$ cat src/rtl/command_sequencer.sv
// command_sequencer: register-bus command engine.
// Accepts {cmd, addr, value} frames over a valid/ready handshake and turns each
// one into register-file write/read strobes. SET and CLR are read-modify-write
// commands. Every command returns a {status, addr, value} response over a second
// valid/ready handshake. A read that waits too long for data times out, and a
// saturating counter tracks error responses.
//
// Ports:
//   clk, i_reset        clock and synchronous active-high reset
//   i_data, i_valid     incoming frame {cmd, addr, value}, cmd in the MSBs
//   o_ready             frame accepted when i_valid && o_ready at a clock edge
//   o_w_addr/o_w_data   register write address and data
//   o_w_en              one-cycle write strobe
//   o_r_addr/o_r_en     register read address and one-cycle read strobe
//   i_r_data/i_r_valid  read data return
//   o_rsp_data          response frame {status, addr, value}
//   o_rsp_valid         response valid; i_rsp_ready is the response consumer's ready
//   o_err_count         saturating count of nonzero-status responses
module command_sequencer #(
  parameter int unsigned WORD_WIDTH    = 8,
  parameter int unsigned VALUE_WORDS   = 4,
  parameter int unsigned RD_TIMEOUT    = 15,
  parameter int unsigned ERR_CNT_WIDTH = 8,
  parameter logic [WORD_WIDTH-1:0] CMD_READ  = 8'h00,
  parameter logic [WORD_WIDTH-1:0] CMD_WRITE = 8'haa,
  parameter logic [WORD_WIDTH-1:0] CMD_SET   = 8'h55,
  parameter logic [WORD_WIDTH-1:0] CMD_CLR   = 8'h5a
) (
  input  logic                                    clk,
  input  logic                                    i_reset,
  input  logic [(VALUE_WORDS+2)*WORD_WIDTH-1:0]   i_data,
  input  logic                                    i_valid,
  output logic                                    o_ready,
  output logic [WORD_WIDTH-1:0]                   o_w_addr,
  output logic [VALUE_WORDS*WORD_WIDTH-1:0]       o_w_data,
  output logic                                    o_w_en,
  output logic [WORD_WIDTH-1:0]                   o_r_addr,
  output logic                                    o_r_en,
  input  logic [VALUE_WORDS*WORD_WIDTH-1:0]       i_r_data,
  input  logic                                    i_r_valid,
  output logic [(VALUE_WORDS+2)*WORD_WIDTH-1:0]   o_rsp_data,
  output logic                                    o_rsp_valid,
  input  logic                                    i_rsp_ready,
  output logic [ERR_CNT_WIDTH-1:0]                o_err_count
);

  localparam int unsigned VW    = VALUE_WORDS * WORD_WIDTH;
  localparam int unsigned FW    = VW + 2 * WORD_WIDTH;
  localparam int unsigned CNT_W = (RD_TIMEOUT > 1) ? $clog2(RD_TIMEOUT) : 1;

  localparam logic [WORD_WIDTH-1:0] ST_OK      = WORD_WIDTH'(8'h00);
  localparam logic [WORD_WIDTH-1:0] ST_BAD_CMD = WORD_WIDTH'(8'h01);
  localparam logic [WORD_WIDTH-1:0] ST_TIMEOUT = WORD_WIDTH'(8'h02);

  typedef enum logic [2:0] {
    S_IDLE,
    S_WRITE,
    S_READ_REQ,
    S_READ_WAIT,
    S_MODIFY,
    S_RESPOND
  } state_t;

  state_t                   state_q, state_d;
  logic [WORD_WIDTH-1:0]    cmd_q, cmd_d;
  logic [WORD_WIDTH-1:0]    addr_q, addr_d;
  logic [VW-1:0]            value_q, value_d;
  logic [VW-1:0]            w_data_q, w_data_d;
  logic [FW-1:0]            rsp_q, rsp_d;
  logic [CNT_W-1:0]         wait_q, wait_d;
  logic [ERR_CNT_WIDTH-1:0] err_q, err_d;
  logic                     err_inc;

  logic [WORD_WIDTH-1:0]    frame_cmd;
  logic [WORD_WIDTH-1:0]    frame_addr;
  logic [VW-1:0]            frame_value;

  assign frame_cmd   = i_data[FW-1 -: WORD_WIDTH];
  assign frame_addr  = i_data[VW +: WORD_WIDTH];
  assign frame_value = i_data[VW-1:0];

  // Next-state and datapath
  always_comb begin
    state_d  = state_q;
    cmd_d    = cmd_q;
    addr_d   = addr_q;
    value_d  = value_q;
    w_data_d = w_data_q;
    rsp_d    = rsp_q;
    wait_d   = wait_q;
    err_inc  = 1'b0;

    case (state_q)
      S_IDLE: begin
        if (i_valid) begin
          cmd_d   = frame_cmd;
          addr_d  = frame_addr;
          value_d = frame_value;
          if (frame_cmd == CMD_READ || frame_cmd == CMD_SET || frame_cmd == CMD_CLR) begin
            state_d = S_READ_REQ;
          end else if (frame_cmd == CMD_WRITE) begin
            state_d  = S_WRITE;
            w_data_d = frame_value;
          end else begin
            state_d = S_RESPOND;
            rsp_d   = {ST_BAD_CMD, frame_addr, VW'(0)};
            err_inc = 1'b1;
          end
        end
      end

      S_WRITE: begin
        state_d = S_RESPOND;
        rsp_d   = {ST_OK, addr_q, value_q};
      end

      S_READ_REQ: begin
        state_d = S_READ_WAIT;
        wait_d  = '0;
      end

      // Data arriving on the last allowed cycle still counts as data.
      S_READ_WAIT: begin
        if (i_r_valid) begin
          if (cmd_q == CMD_READ) begin
            state_d = S_RESPOND;
            rsp_d   = {ST_OK, addr_q, i_r_data};
          end else begin
            state_d  = S_MODIFY;
            w_data_d = (cmd_q == CMD_SET) ? (i_r_data | value_q) : (i_r_data & ~value_q);
          end
        end else if (wait_q == CNT_W'(RD_TIMEOUT - 1)) begin
          state_d = S_RESPOND;
          rsp_d   = {ST_TIMEOUT, addr_q, VW'(0)};
          err_inc = 1'b1;
        end else begin
          wait_d = wait_q + CNT_W'(1);
        end
      end

      S_MODIFY: begin
        state_d = S_RESPOND;
        rsp_d   = {ST_OK, addr_q, w_data_q};
      end

      S_RESPOND: begin
        if (i_rsp_ready) begin
          state_d = S_IDLE;
        end
      end

      default: state_d = S_IDLE;
    endcase

    // Saturating error counter
    err_d = err_q;
    if (err_inc && (err_q != {ERR_CNT_WIDTH{1'b1}})) begin
      err_d = err_q + ERR_CNT_WIDTH'(1);
    end
  end

  // State and datapath registers; reset also clears the latched frame
  always_ff @(posedge clk) begin
    if (i_reset) begin
      state_q  <= S_IDLE;
      cmd_q    <= '0;
      addr_q   <= '0;
      value_q  <= '0;
      w_data_q <= '0;
      rsp_q    <= '0;
      wait_q   <= '0;
      err_q    <= '0;
    end else begin
      state_q  <= state_d;
      cmd_q    <= cmd_d;
      addr_q   <= addr_d;
      value_q  <= value_d;
      w_data_q <= w_data_d;
      rsp_q    <= rsp_d;
      wait_q   <= wait_d;
      err_q    <= err_d;
    end
  end

  // Strobes decode from the registered state and are forced low during reset
  assign o_ready     = (state_q == S_IDLE) && !i_reset;
  assign o_r_en      = (state_q == S_READ_REQ) && !i_reset;
  assign o_w_en      = ((state_q == S_WRITE) || (state_q == S_MODIFY)) && !i_reset;
  assign o_rsp_valid = (state_q == S_RESPOND) && !i_reset;

  assign o_w_addr    = addr_q;
  assign o_r_addr    = addr_q;
  assign o_w_data    = w_data_q;
  assign o_rsp_data  = rsp_q;
  assign o_err_count = err_q;

endmodule

$ cat config.mk
export PLATFORM = ihp-sg13g2
export DESIGN_NAME = command_sequencer
export DESIGN_NICKNAME = d
export VERILOG_FILES = /design/src/rtl/command_sequencer.sv
export SDC_FILE = /design/constraint.sdc
export NUM_CORES = 1
export LEC_CHECK = 0
export BUFFER_PORTS_ARGS = -buffer_cell sg13g2_buf_4
export CAP_MARGIN = 20
export CORE_MARGIN = 22
export CORE_UTILIZATION = 55
export CTS_CLUSTER_DIAMETER = 50
export DETAILED_ROUTE_END_ITERATION = 12
export PLACE_DENSITY = 0.82
export SETUP_SLACK_MARGIN = 0.1
export SYNTH_ARGS = -nofsm -noshare
export SYNTH_HDL_FRONTEND = slang
export SYNTH_SLANG_ARGS = --single-unit
$ cat constraint.sdc
create_clock -name clk -period 1.7 [get_ports clk]
set_clock_uncertainty 0.05 [all_clocks]
set_input_delay 0.17 -clock clk [delete_from_list [all_inputs] [get_ports clk]]
set_output_delay 0.17 -clock clk [all_outputs]
set_load 0.03 [all_outputs]
==> results.sh, run 1 <==
export IMPL_timing_hold_worst_start="i_valid"
export IMPL_grt_start_max_net_pins=17
export IMPL_place_hpwl_um=26350
export IMPL_layout_drive_gt1_share=0.1961
export IMPL_p_clk_frac=0.402
export IMPL_count_of_state_elements_after_synthesis=137
export IMPL_antennaDiodeCount=0
export IMPL_wl_metal3_um=14960
export IMPL_cts_made_buffers=49
export IMPL_clock_tree_from_tritoncts="built"
export IMPL_cap_viol_max_count=0
export IMPL_syn_to_final_growth_pct=47.87
export IMPL_whs_endpoint="state_q[0]"
export IMPL_power_frac_seq=0.474
export IMPL_worstSkewPairLatency_ns=0.37
export IMPL_ff2ff_setup_slack_ns=0.15
export IMPL_total_leakage_power_nw=442.1
export IMPL_place_gp_congestion=0.5414
export IMPL_clk_pin_slew_worst_paths_ns=0.02
export IMPL_r2r_end="o_w_data[10]"
export IMPL_worst_hold_path_num_cells=4
export IMPL_setup_viol=0
export IMPL_max_freq_ghz=0.6463
export IMPL_global_route_wire_length_before_repair_um=54730
export IMPL_wl_metal2_um=19900
export IMPL_run_status="finished with violations"
export IMPL_ctsRootBufferMaster="sg13g2_buf_8"
export IMPL_power_density_cell_area_nw_per_um2=492.9
export IMPL_routed_via_density=5.606
export IMPL_routed_via_count=7804
export IMPL_post_synth_and_or_nand_nor_area_fraction=0.2701
export IMPL_regToRegStartpoint="state_q[2]"
export IMPL_most_common_library_cell_in_the_layout_ignoring_fill_and_taps="sg13g2_buf_4"
export IMPL_seq_area_frac_synth=0.4917
export IMPL_antenna_found_initial=0
export IMPL_synth_compound_gate_area_share=0.1434
export IMPL_wl_um=36320
export IMPL_post_dp_cell_area_um2=17370
export IMPL_die_area_um2=40620
export IMPL_worst_ep_arrival_time_ns=1.75
export IMPL_fin_nets=1470
export IMPL_ff2ff_path_depth=9
export IMPL_floorplan_die_height_um=201.5
export IMPL_critPathLaunchType="flip-flop"
export IMPL_hold_violations=0
export IMPL_netSwitchingPower_mw=1.957
export IMPL_synthesis_instances=915
export IMPL_power_report_internal_total_mw=7.993
export IMPL_synth_area_leaders="sg13g2_dfrbpq_1 (49%), sg13g2_nand2_1 (9.3%), sg13g2_a21oi_1 (8.3%), sg13g2_a22oi_1 (5.2%), sg13g2_nor2_1 (4.8%)"
export IMPL_period_minus_slack_ns=1.547
export IMPL_ys_warnings_count=1
export IMPL_violations_in_the_final_reports="fanout limit"
export IMPL_taps=0
export IMPL_fanout_violations=1
export IMPL_detailedRoute_firstIterationViolations=477
export IMPL_synth_main_ff_cell="sg13g2_dfrbpq_1"
export IMPL_globalRouteTotalUtil=0.1182
export IMPL_worst_hold_path_type="input port to flip-flop"
export IMPL_drv_slew=0
export IMPL_avgRoutedWirePerCell_um=26.09
export IMPL_via_count_of_the_first_global_routing_pass=7830
export IMPL_tightestPinTransition_ns=0.2831
export IMPL_slew_headroom=0.8871
export IMPL_synth_xor_area_share=0.003190
export IMPL_globalRoute_totalOverflow=0
export IMPL_top_level_ports=193
export IMPL_setup_tns_ns=0
export IMPL_htree_num_levels=5
export IMPL_clock_net_sink_count=137
export IMPL_post_synth_top_area_cell="sg13g2_dfrbpq_1"
export IMPL_synth_distinct_cells=34
export IMPL_die_w_um=201.5
export IMPL_synth_comb_area_leader="simple AND/OR/NAND/NOR gates"
export IMPL_post_synth_cell_area_avg_um2=14.92
export IMPL_crit_path_max_fanout=8
export IMPL_floorplan_initialDensity=0.5595
export IMPL_detail_route_drc_violations=0
export IMPL_max_clock_path_buffers=3
export IMPL_path_class="flip-flop to flip-flop"
export IMPL_swShare=0.1966
export IMPL_rsz0062_at_grt="false"
export IMPL_ant_nets=0
export IMPL_stdcell_area_um2=20190
export IMPL_crit_required_ns=1.90
export IMPL_cp_end_kind="flip-flop"
export IMPL_commonest_cells_after_routing_fill_and_taps_aside="sg13g2_buf_4 (190), sg13g2_nand2_1 (174), sg13g2_tiehi (137), sg13g2_dfrbpq_1 (136), sg13g2_a21oi_1 (124)"
export IMPL_final_clock_period_utilization_by_the_worst_path=0.9101
export IMPL_muxShareOfSynthArea=0.01462
export IMPL_power_share_combinational=0.124
export IMPL_first_pass_iters=5
export IMPL_coreArea_um2=24400
export IMPL_irDropWorstVdd_mv=9.756
export IMPL_synth_cell_area_um2=13650
export IMPL_synth_top_area_share=0.4917
export IMPL_route_metal4_wl_um=1465
export IMPL_fp_row_count=41
export IMPL_io_buffer_count=186
-- area by class of cell --
cell class / count / area [µm²]
timing repair buffer: 366 / 4716
multi-input combinational: 649 / 5955
tie: 143 / 1038
clock inverter: 9 / 48.99
clock buffer: 49 / 1504
inverter: 39 / 212.3
fill: 938 / 4213
sequential: 137 / 6713
-- worst max-delay path by stage --
stage	from	to	slack, ns	cells after the start
after detailed placement	state_q[1]	o_rsp_data[29]	0.06	8
after global placement	state_q[2]	o_w_data[13]	0.17	9
after CTS	state_q[0]	o_w_en	0.08	8
after floorplan	state_q[2]	o_err_count[4]	0.34	9
after global routing	state_q[2]	o_rsp_data[17]	0.09	8
final	state_q[2]	o_w_data[10]	0.15	9
-- sequential cells by signal, indices dropped and copies added (netlist names) --
name and count:
cmd_q 8, o_err_count 8, o_r_addr 8, o_rsp_data 42
o_w_data 32, state_q 3, value_q 32, wait_q 4
-- per-stage QoR --
stage	setup WS (ns)	total power, mW	utilization	hold slack [ns]	cells
floorplan	0.3420	5.394	-	0.2258	1056
global placement	0.1728	5.795	0.7118	0.2422	1258
detailed placement	0.05927	5.821	0.7118	0.2425	1258
CTS	0.08249	9.911	0.8209	0.001239	1384
global route	0.09437	10.24	0.8273	0.0005151	1392
finish	0.1528	9.950	0.8273	0.01900	1392
-- repair_timing --
action	in CTS	in global routing
endpoints found under the setup margin	14	50
pin swaps	1	3
endpoints found under the hold margin	67	1
resized for setup	8	17
setup buffers	2	7
hold buffers	66	1
-- logic make-up (layout without fill, tap and decap cells) --
logic type	count (synthesis)	after routing
mux	11	11
buf+inv	127	463
other cells	2	143
compound gates	200	200
xor+xnor	3	3
flops	137	137
simple gates	435	435
-- layer usage --
layer / up-vias / GRT usage / part of all wire
Metal5: - / 0 / 0
Metal4: 0 / 0 / 0.040
Metal3: 291 / 0.1702 / 0.41
Metal2: 3510 / 0.3196 / 0.55
Metal1: 4003 / - / -
-- critical path, stage by stage (launching register included) --
cell	delay, ns
sg13g2_dfrbpq_1	0.22
sg13g2_buf_1	0.13
sg13g2_nor2b_1	0.10
sg13g2_and2_2	0.14
sg13g2_buf_2	0.09
sg13g2_buf_1	0.18
sg13g2_buf_1	0.23
sg13g2_nand2_1	0.11
sg13g2_a22oi_1	0.12
sg13g2_nor2_1	0.05
-- synthesized netlist by cell type (all sizes together) (5+ instances only) --
library cell,instances
nand2,175
dfrbpq,137
a21oi,125
nor2,93
buf,88
a22oi,66
nor3,47
inv,39
nor2b,38
and3,35
mux2,11
and2,10
nand3,9
nor4,5
-- power groups by stage --
| stage | sequential [mW] | combinational [mW] | clock, mW |
|---|---|---|---|
| global route | 4.73 | 1.34 | 4.18 |
| detailed placement | 4.74 | 1.08 | 0 |
| finish | 4.71 | 1.23 | 4.00 |
| floorplan | 4.83 | 0.561 | 0 |
| CTS | 4.71 | 1.19 | 4.01 |
| global placement | 4.74 | 1.06 | 0 |
Note: power is estimated with default switching activity, not from simulation.
==> inputs of run 2 (changes only) <==
- CORE_UTILIZATION: 55 -> 50
- PLACE_DENSITY: 0.82 -> 0.79
- clock period: 1.7 -> 1.4 ns (I/O delays scaled with it)
==> results.sh, run 2 (same netlist as run 1, synthesis figures left out) <==
export IMPL_tightestPinTransition_ns=0.3203
export IMPL_most_common_library_cell_in_the_layout_ignoring_fill_and_taps="sg13g2_buf_4"
export IMPL_ff2ff_path_depth=11
export IMPL_r2r_end="o_w_data[24]"
export IMPL_layout_drive_gt1_share=0.3304
export IMPL_globalRoute_totalOverflow=0
export IMPL_fin_hold_ws_ns=0.07859
export IMPL_drv_slew=0
export IMPL_clock_net_sink_count=137
export IMPL_crit_path_max_fanout=6
export IMPL_clock_tree_from_tritoncts="built"
export IMPL_worstPathCellList="buf_1, nand3b_1, buf_8, nor2_2, a22oi_1, buf_8, buf_16, buf_8, a21oi_2, a22oi_1, nor2_1"
export IMPL_irDropWorstVdd_mv=52.61
export IMPL_place_gp_congestion=0.5569
export IMPL_syn_to_final_growth_pct=70.14
export IMPL_wl_um=44740
export IMPL_regToRegStartpoint="state_q[0]"
export IMPL_worstSkewPairLatency_ns=0.38
export IMPL_taps=0
export IMPL_critPathMaxStageDelay_ns=0.21
export IMPL_first_pass_iters=5
export IMPL_cts_made_buffers=49
export IMPL_report_power_total_mw=12.67
export IMPL_finalCoreUtilization=0.8654
export IMPL_ant_nets=0
export IMPL_slew_headroom=0.8723
export IMPL_io_buffer_count=186
export IMPL_layoutNonFillerInstCount=1477
export IMPL_largest_reg_flops=42
export IMPL_max_freq_ghz=0.6537
export IMPL_clk_pin_slew_worst_paths_ns=0.03
export IMPL_fanout_violations=1
export IMPL_setup_tns_ns=-3.177
export IMPL_fin_nets=1555
export IMPL_worst_ep_arrival_time_ns=1.70
export IMPL_grt_start_max_net_pins=17
export IMPL_detailedRoute_firstIterationViolations=717
export IMPL_critPathLaunchType="flip-flop"
export IMPL_top_level_ports=193
export IMPL_post_route_worst_setup_slack_ns=-0.1297
export IMPL_crit_required_ns=1.57
export IMPL_die_area_um2=43780
export IMPL_antennaDiodeCount=0
export IMPL_power_density_cell_area_nw_per_um2=545.4
export IMPL_whs_endpoint="wait_q[1]"
export IMPL_final_clock_period_utilization_by_the_worst_path=1.093
export IMPL_via_count_of_the_first_global_routing_pass=8214
export IMPL_slowest_stage="sg13g2_dfrbpq_2"
export IMPL_coreArea_um2=26840
export IMPL_antenna_found_initial=0
export IMPL_floorplan_die_height_um=209.2
export IMPL_globalRouteTotalUtil=0.1162
export IMPL_rsz0062_at_grt="true"
export IMPL_global_route_wire_length_before_repair_um=58690
export IMPL_ff2ff_setup_slack_ns=-0.13
export IMPL_routed_via_density=6.020
export IMPL_place_hpwl_um=26570
export IMPL_htree_num_levels=5
export IMPL_run_status="finished with violations"
export IMPL_floorplan_initialDensity=0.5087
export IMPL_cap_viol_max_count=0
export IMPL_cp_end_kind="flip-flop"
export IMPL_die_w_um=209.2
export IMPL_hold_violations=0
export IMPL_placed_cells=1284
export IMPL_post_dp_cell_area_um2=17870
export IMPL_total_leakage_power_nw=506.0
export IMPL_worst_hold_path_num_cells=5
export IMPL_violations_in_the_final_reports="fanout limit, setup timing"
export IMPL_routed_via_count=8892
export IMPL_detail_route_drc_violations=0
export IMPL_ctsRootBufferMaster="sg13g2_buf_8"
export IMPL_fp_row_count=43
export IMPL_max_clock_path_buffers=3
export IMPL_period_minus_slack_ns=1.530
export IMPL_path_class="flip-flop to flip-flop"
export IMPL_worst_hold_path_type="input port to flip-flop"
export IMPL_dp_worst_setup_slack_ns=-0.1653
export IMPL_stdcell_area_um2=23230
export IMPL_timing_hold_worst_start="i_r_valid"
export IMPL_setup_viol=65
export IMPL_critPathMostFrequentCell="sg13g2_buf_8"
export IMPL_commonest_cells_after_routing_fill_and_taps_aside="sg13g2_buf_4 (194), sg13g2_nand2_1 (144), sg13g2_tiehi (137), sg13g2_dfrbpq_1 (131), sg13g2_a21oi_1 (94)"
export IMPL_avgRoutedWirePerCell_um=30.29
run 2: repair_timing:
| action | 4_1_cts | 5_1_grt |
|---|---|---|
| setup endpoints to repair | 104 | 141 |
| setup buffers | 30 | 22 |
| endpoints found under the hold margin | 110 | 1 |
| gates resized for setup | 118 | 168 |
| gates cloned | 0 | 0 |
| hold buffers | 82 | 1 |
| pin swaps | 45 | 112 |
run 2: critical path: cells and delay by family, from the launching register on:
family          cells  cell delay, ns
compound gates      3            0.25
buf+inv             5            0.51
flops               1            0.21
simple gates        3            0.36
run 2: how the worst max path moves through the flow:
stage | depth (start not counted) | from | end
2_1_floorplan | 9 | state_q[2] | o_err_count[4]
3_5_place_dp | 10 | i_data[46] | o_rsp_data[14]
3_3_place_gp | 10 | i_data[44] | o_rsp_data[12]
6_report | 11 | state_q[0] | o_w_data[24]
5_1_grt | 11 | state_q[0] | o_w_data[24]
4_1_cts | 8 | state_q[0] | o_w_en
run 2: layout make-up:
type	count	area (µm²)
clock inverter	9	48.99
timing repair buffer	451	7109
fill	778	3612
multi-input combinational	649	6579
sequential	137	6722
tie	143	1038
inverter	39	225.0
clock buffer	49	1504
run 2: metal layers:
layer | GRT usage | wire length, µm | up-vias
Metal2 | 0.3126 | 24030 | 4206
Metal1 | - | - | 4173
Metal5 | 0 | 24 | -
Metal4 | 0.003220 | 3525 | 6
Metal3 | 0.1665 | 17160 | 507
run 2: report_power, final:
group / internal (mW) / total (mW) / switching, mW
sequential: 5.61 / 5.73 / 0.124
combinational: 1.03 / 2.04 / 1.01
clock: 3.41 / 4.90 / 1.49
==> inputs of run 3 (changes only) <==
- CORE_ASPECT_RATIO: not set -> 1.2
==> results.sh, run 3 (same netlist as run 1, synthesis figures left out) <==
export IMPL_run_status="finished with violations"
export IMPL_violations_in_the_final_reports="fanout limit, setup timing"
export IMPL_ctsRootBufferMaster="sg13g2_buf_8"
export IMPL_avgRoutedWirePerCell_um=28.14
export IMPL_topRoutingLayerUsed="Metal5"
export IMPL_syn_to_final_growth_pct=64.70
export IMPL_slew_headroom=0.8891
export IMPL_p_clk_frac=0.391
export IMPL_fanout_violations=1
export IMPL_coreArea_um2=26780
export IMPL_layout_drive_gt1_share=0.2893
export IMPL_commonest_cells_after_routing_fill_and_taps_aside="sg13g2_buf_4 (193), sg13g2_nand2_1 (168), sg13g2_tiehi (137), sg13g2_dfrbpq_1 (133), sg13g2_a21oi_1 (92)"
export IMPL_detail_route_drc_violations=0
export IMPL_global_route_wire_length_before_repair_um=57530
export IMPL_ant_nets=0
export IMPL_ff2ff_path_depth=11
export IMPL_crit_required_ns=1.60
export IMPL_routed_via_count=8615
export IMPL_power_share_combinational=0.150
export IMPL_fp_row_count=47
export IMPL_tightestPinTransition_ns=0.2780
export IMPL_place_hpwl_um=26310
export IMPL_grt_start_max_net_pins=17
export IMPL_placed_cells=1286
export IMPL_clk_pin_slew_worst_paths_ns=0.03
export IMPL_route_metal4_wl_um=2876
export IMPL_antenna_found_initial=0
export IMPL_routed_via_density=5.837
export IMPL_path_class="flip-flop to flip-flop"
export IMPL_swShare=0.2036
export IMPL_cp_end_kind="flip-flop"
export IMPL_power_density_cell_area_nw_per_um2=556.2
export IMPL_power_report_internal_total_mw=9.959
export IMPL_clock_tree_from_tritoncts="built"
export IMPL_htree_num_levels=5
export IMPL_worstSkewPairLatency_ns=0.37
export IMPL_irDropWorstVdd_mv=12.32
export IMPL_worst_hold_path_num_cells=3
export IMPL_fin_nets=1554
export IMPL_die_area_um2=43840
export IMPL_multi_input_comb_area_um2=6354
export IMPL_stdcell_area_um2=22480
export IMPL_largest_reg_flops=42
export IMPL_rsz0062_at_grt="true"
export IMPL_period_minus_slack_ns=1.450
export IMPL_post_route_worst_setup_slack_ns=-0.04970
export IMPL_detailedRoute_firstIterationViolations=761
export IMPL_wl_metal3_um=15380
export IMPL_netSwitchingPower_mw=2.546
export IMPL_floorplan_die_height_um=225.0
export IMPL_total_leakage_power_nw=516.1
export IMPL_drv_slew=0
export IMPL_via_count_of_the_first_global_routing_pass=8048
export IMPL_globalRouteTotalUtil=0.1140
export IMPL_worst_ep_arrival_time_ns=1.65
export IMPL_setup_viol=8
export IMPL_globalRoute_totalOverflow=0
export IMPL_max_clock_path_buffers=3
export IMPL_critPathLaunchType="flip-flop"
export IMPL_cap_viol_max_count=0
export IMPL_worst_hold_path_type="input port to flip-flop"
export IMPL_final_clock_period_utilization_by_the_worst_path=1.036
export IMPL_first_pass_iters=4
export IMPL_setup_tns_ns=-0.1616
export IMPL_power_frac_seq=0.459
export IMPL_io_buffer_count=186
export IMPL_num_fill_cells=874
export IMPL_die_w_um=194.8
export IMPL_antennaDiodeCount=0
export IMPL_wl_um=41540
export IMPL_cts_made_buffers=49
export IMPL_sequential_cell_area_um2=6719
export IMPL_clock_net_sink_count=137
export IMPL_floorplan_initialDensity=0.5098
export IMPL_post_dp_cell_area_um2=17900
export IMPL_layoutNonFillerInstCount=1476
export IMPL_finalCoreUtilization=0.8397
export IMPL_wl_metal2_um=23260
export IMPL_taps=0
export IMPL_place_gp_congestion=0.5557
export IMPL_crit_path_max_fanout=8
export IMPL_top_level_ports=193
export IMPL_max_freq_ghz=0.6898
export IMPL_hold_violations=0
export IMPL_most_common_library_cell_in_the_layout_ignoring_fill_and_taps="sg13g2_buf_4"
run 3: cell types whose count changed in the layout (fill, tap and decap cells not counted), sizes merged:
cell | before | now
buf | 417 | 416
run 3: per-layer routing:
layer   track usage  vias to the layer above
Metal1            -                     4193
Metal2       0.3202                     3962
Metal3       0.1534                      458
Metal4     0.002835                        2
Metal5            0                        -
run 3: worst paths after layout:
path / from / end / slack, ns
worst max-delay path: state_q[2] / o_w_data[3] / -0.05
worst min register to register: o_rsp_data[41] / o_rsp_data[41] / 0.25
worst min-delay path: i_reset / o_rsp_data[41] / 0.06
worst max register to register: state_q[2] / o_w_data[3] / -0.05
run 3: critical path: stages (launching register included):
cell,delay [ns]
sg13g2_dfrbpq_2,0.20
sg13g2_nor3_2,0.14
sg13g2_buf_2,0.13
sg13g2_and2_2,0.12
sg13g2_a22oi_1,0.11
sg13g2_buf_8,0.14
sg13g2_buf_8,0.09
sg13g2_buf_16,0.07
sg13g2_buf_16,0.07
sg13g2_a21oi_2,0.06
sg13g2_a22oi_1,0.08
sg13g2_nor2_1,0.07
run 3: per-stage QoR:
stage / power (mW) / hold WS [ns] / setup slack [ns]
detailed placement: 7.159 / 0.2502 / -0.04733
CTS: 12.24 / 0.02061 / 0.08185
finish: 12.51 / 0.05659 / -0.04970
floorplan: 6.550 / 0.1958 / 0.04196
global placement: 7.136 / 0.2390 / 0.007808
global route: 12.86 / 0.05872 / -0.09377
run 3: power groups by stage:
stage	logic (mW)	registers, mW	clock network, mW
finish	1.88	5.74	4.89
global route	2.00	5.75	5.11
CTS	1.64	5.72	4.87
detailed placement	1.40	5.76	0
global placement	1.38	5.75	0
floorplan	0.681	5.87	0
run 3: area by class of cell:
class | instances | share of cell area
Clock buffer | 49 | 0.06690
Timing Repair Buffer | 450 | 0.2937
Clock inverter | 9 | 0.002179
Sequential cell | 137 | 0.2988
Multi-Input combinational cell | 649 | 0.2826
Inverter | 39 | 0.009684
Tie cell | 143 | 0.04616
run 3: repair_timing:
action | CTS | global route
setup endpoints to repair | 110 | 123
hold endpoints to repair | 112 | 0
setup buffers | 18 | 31
gates resized for setup | 46 | 145
hold buffers | 83 | 0
pin swaps | 15 | 82
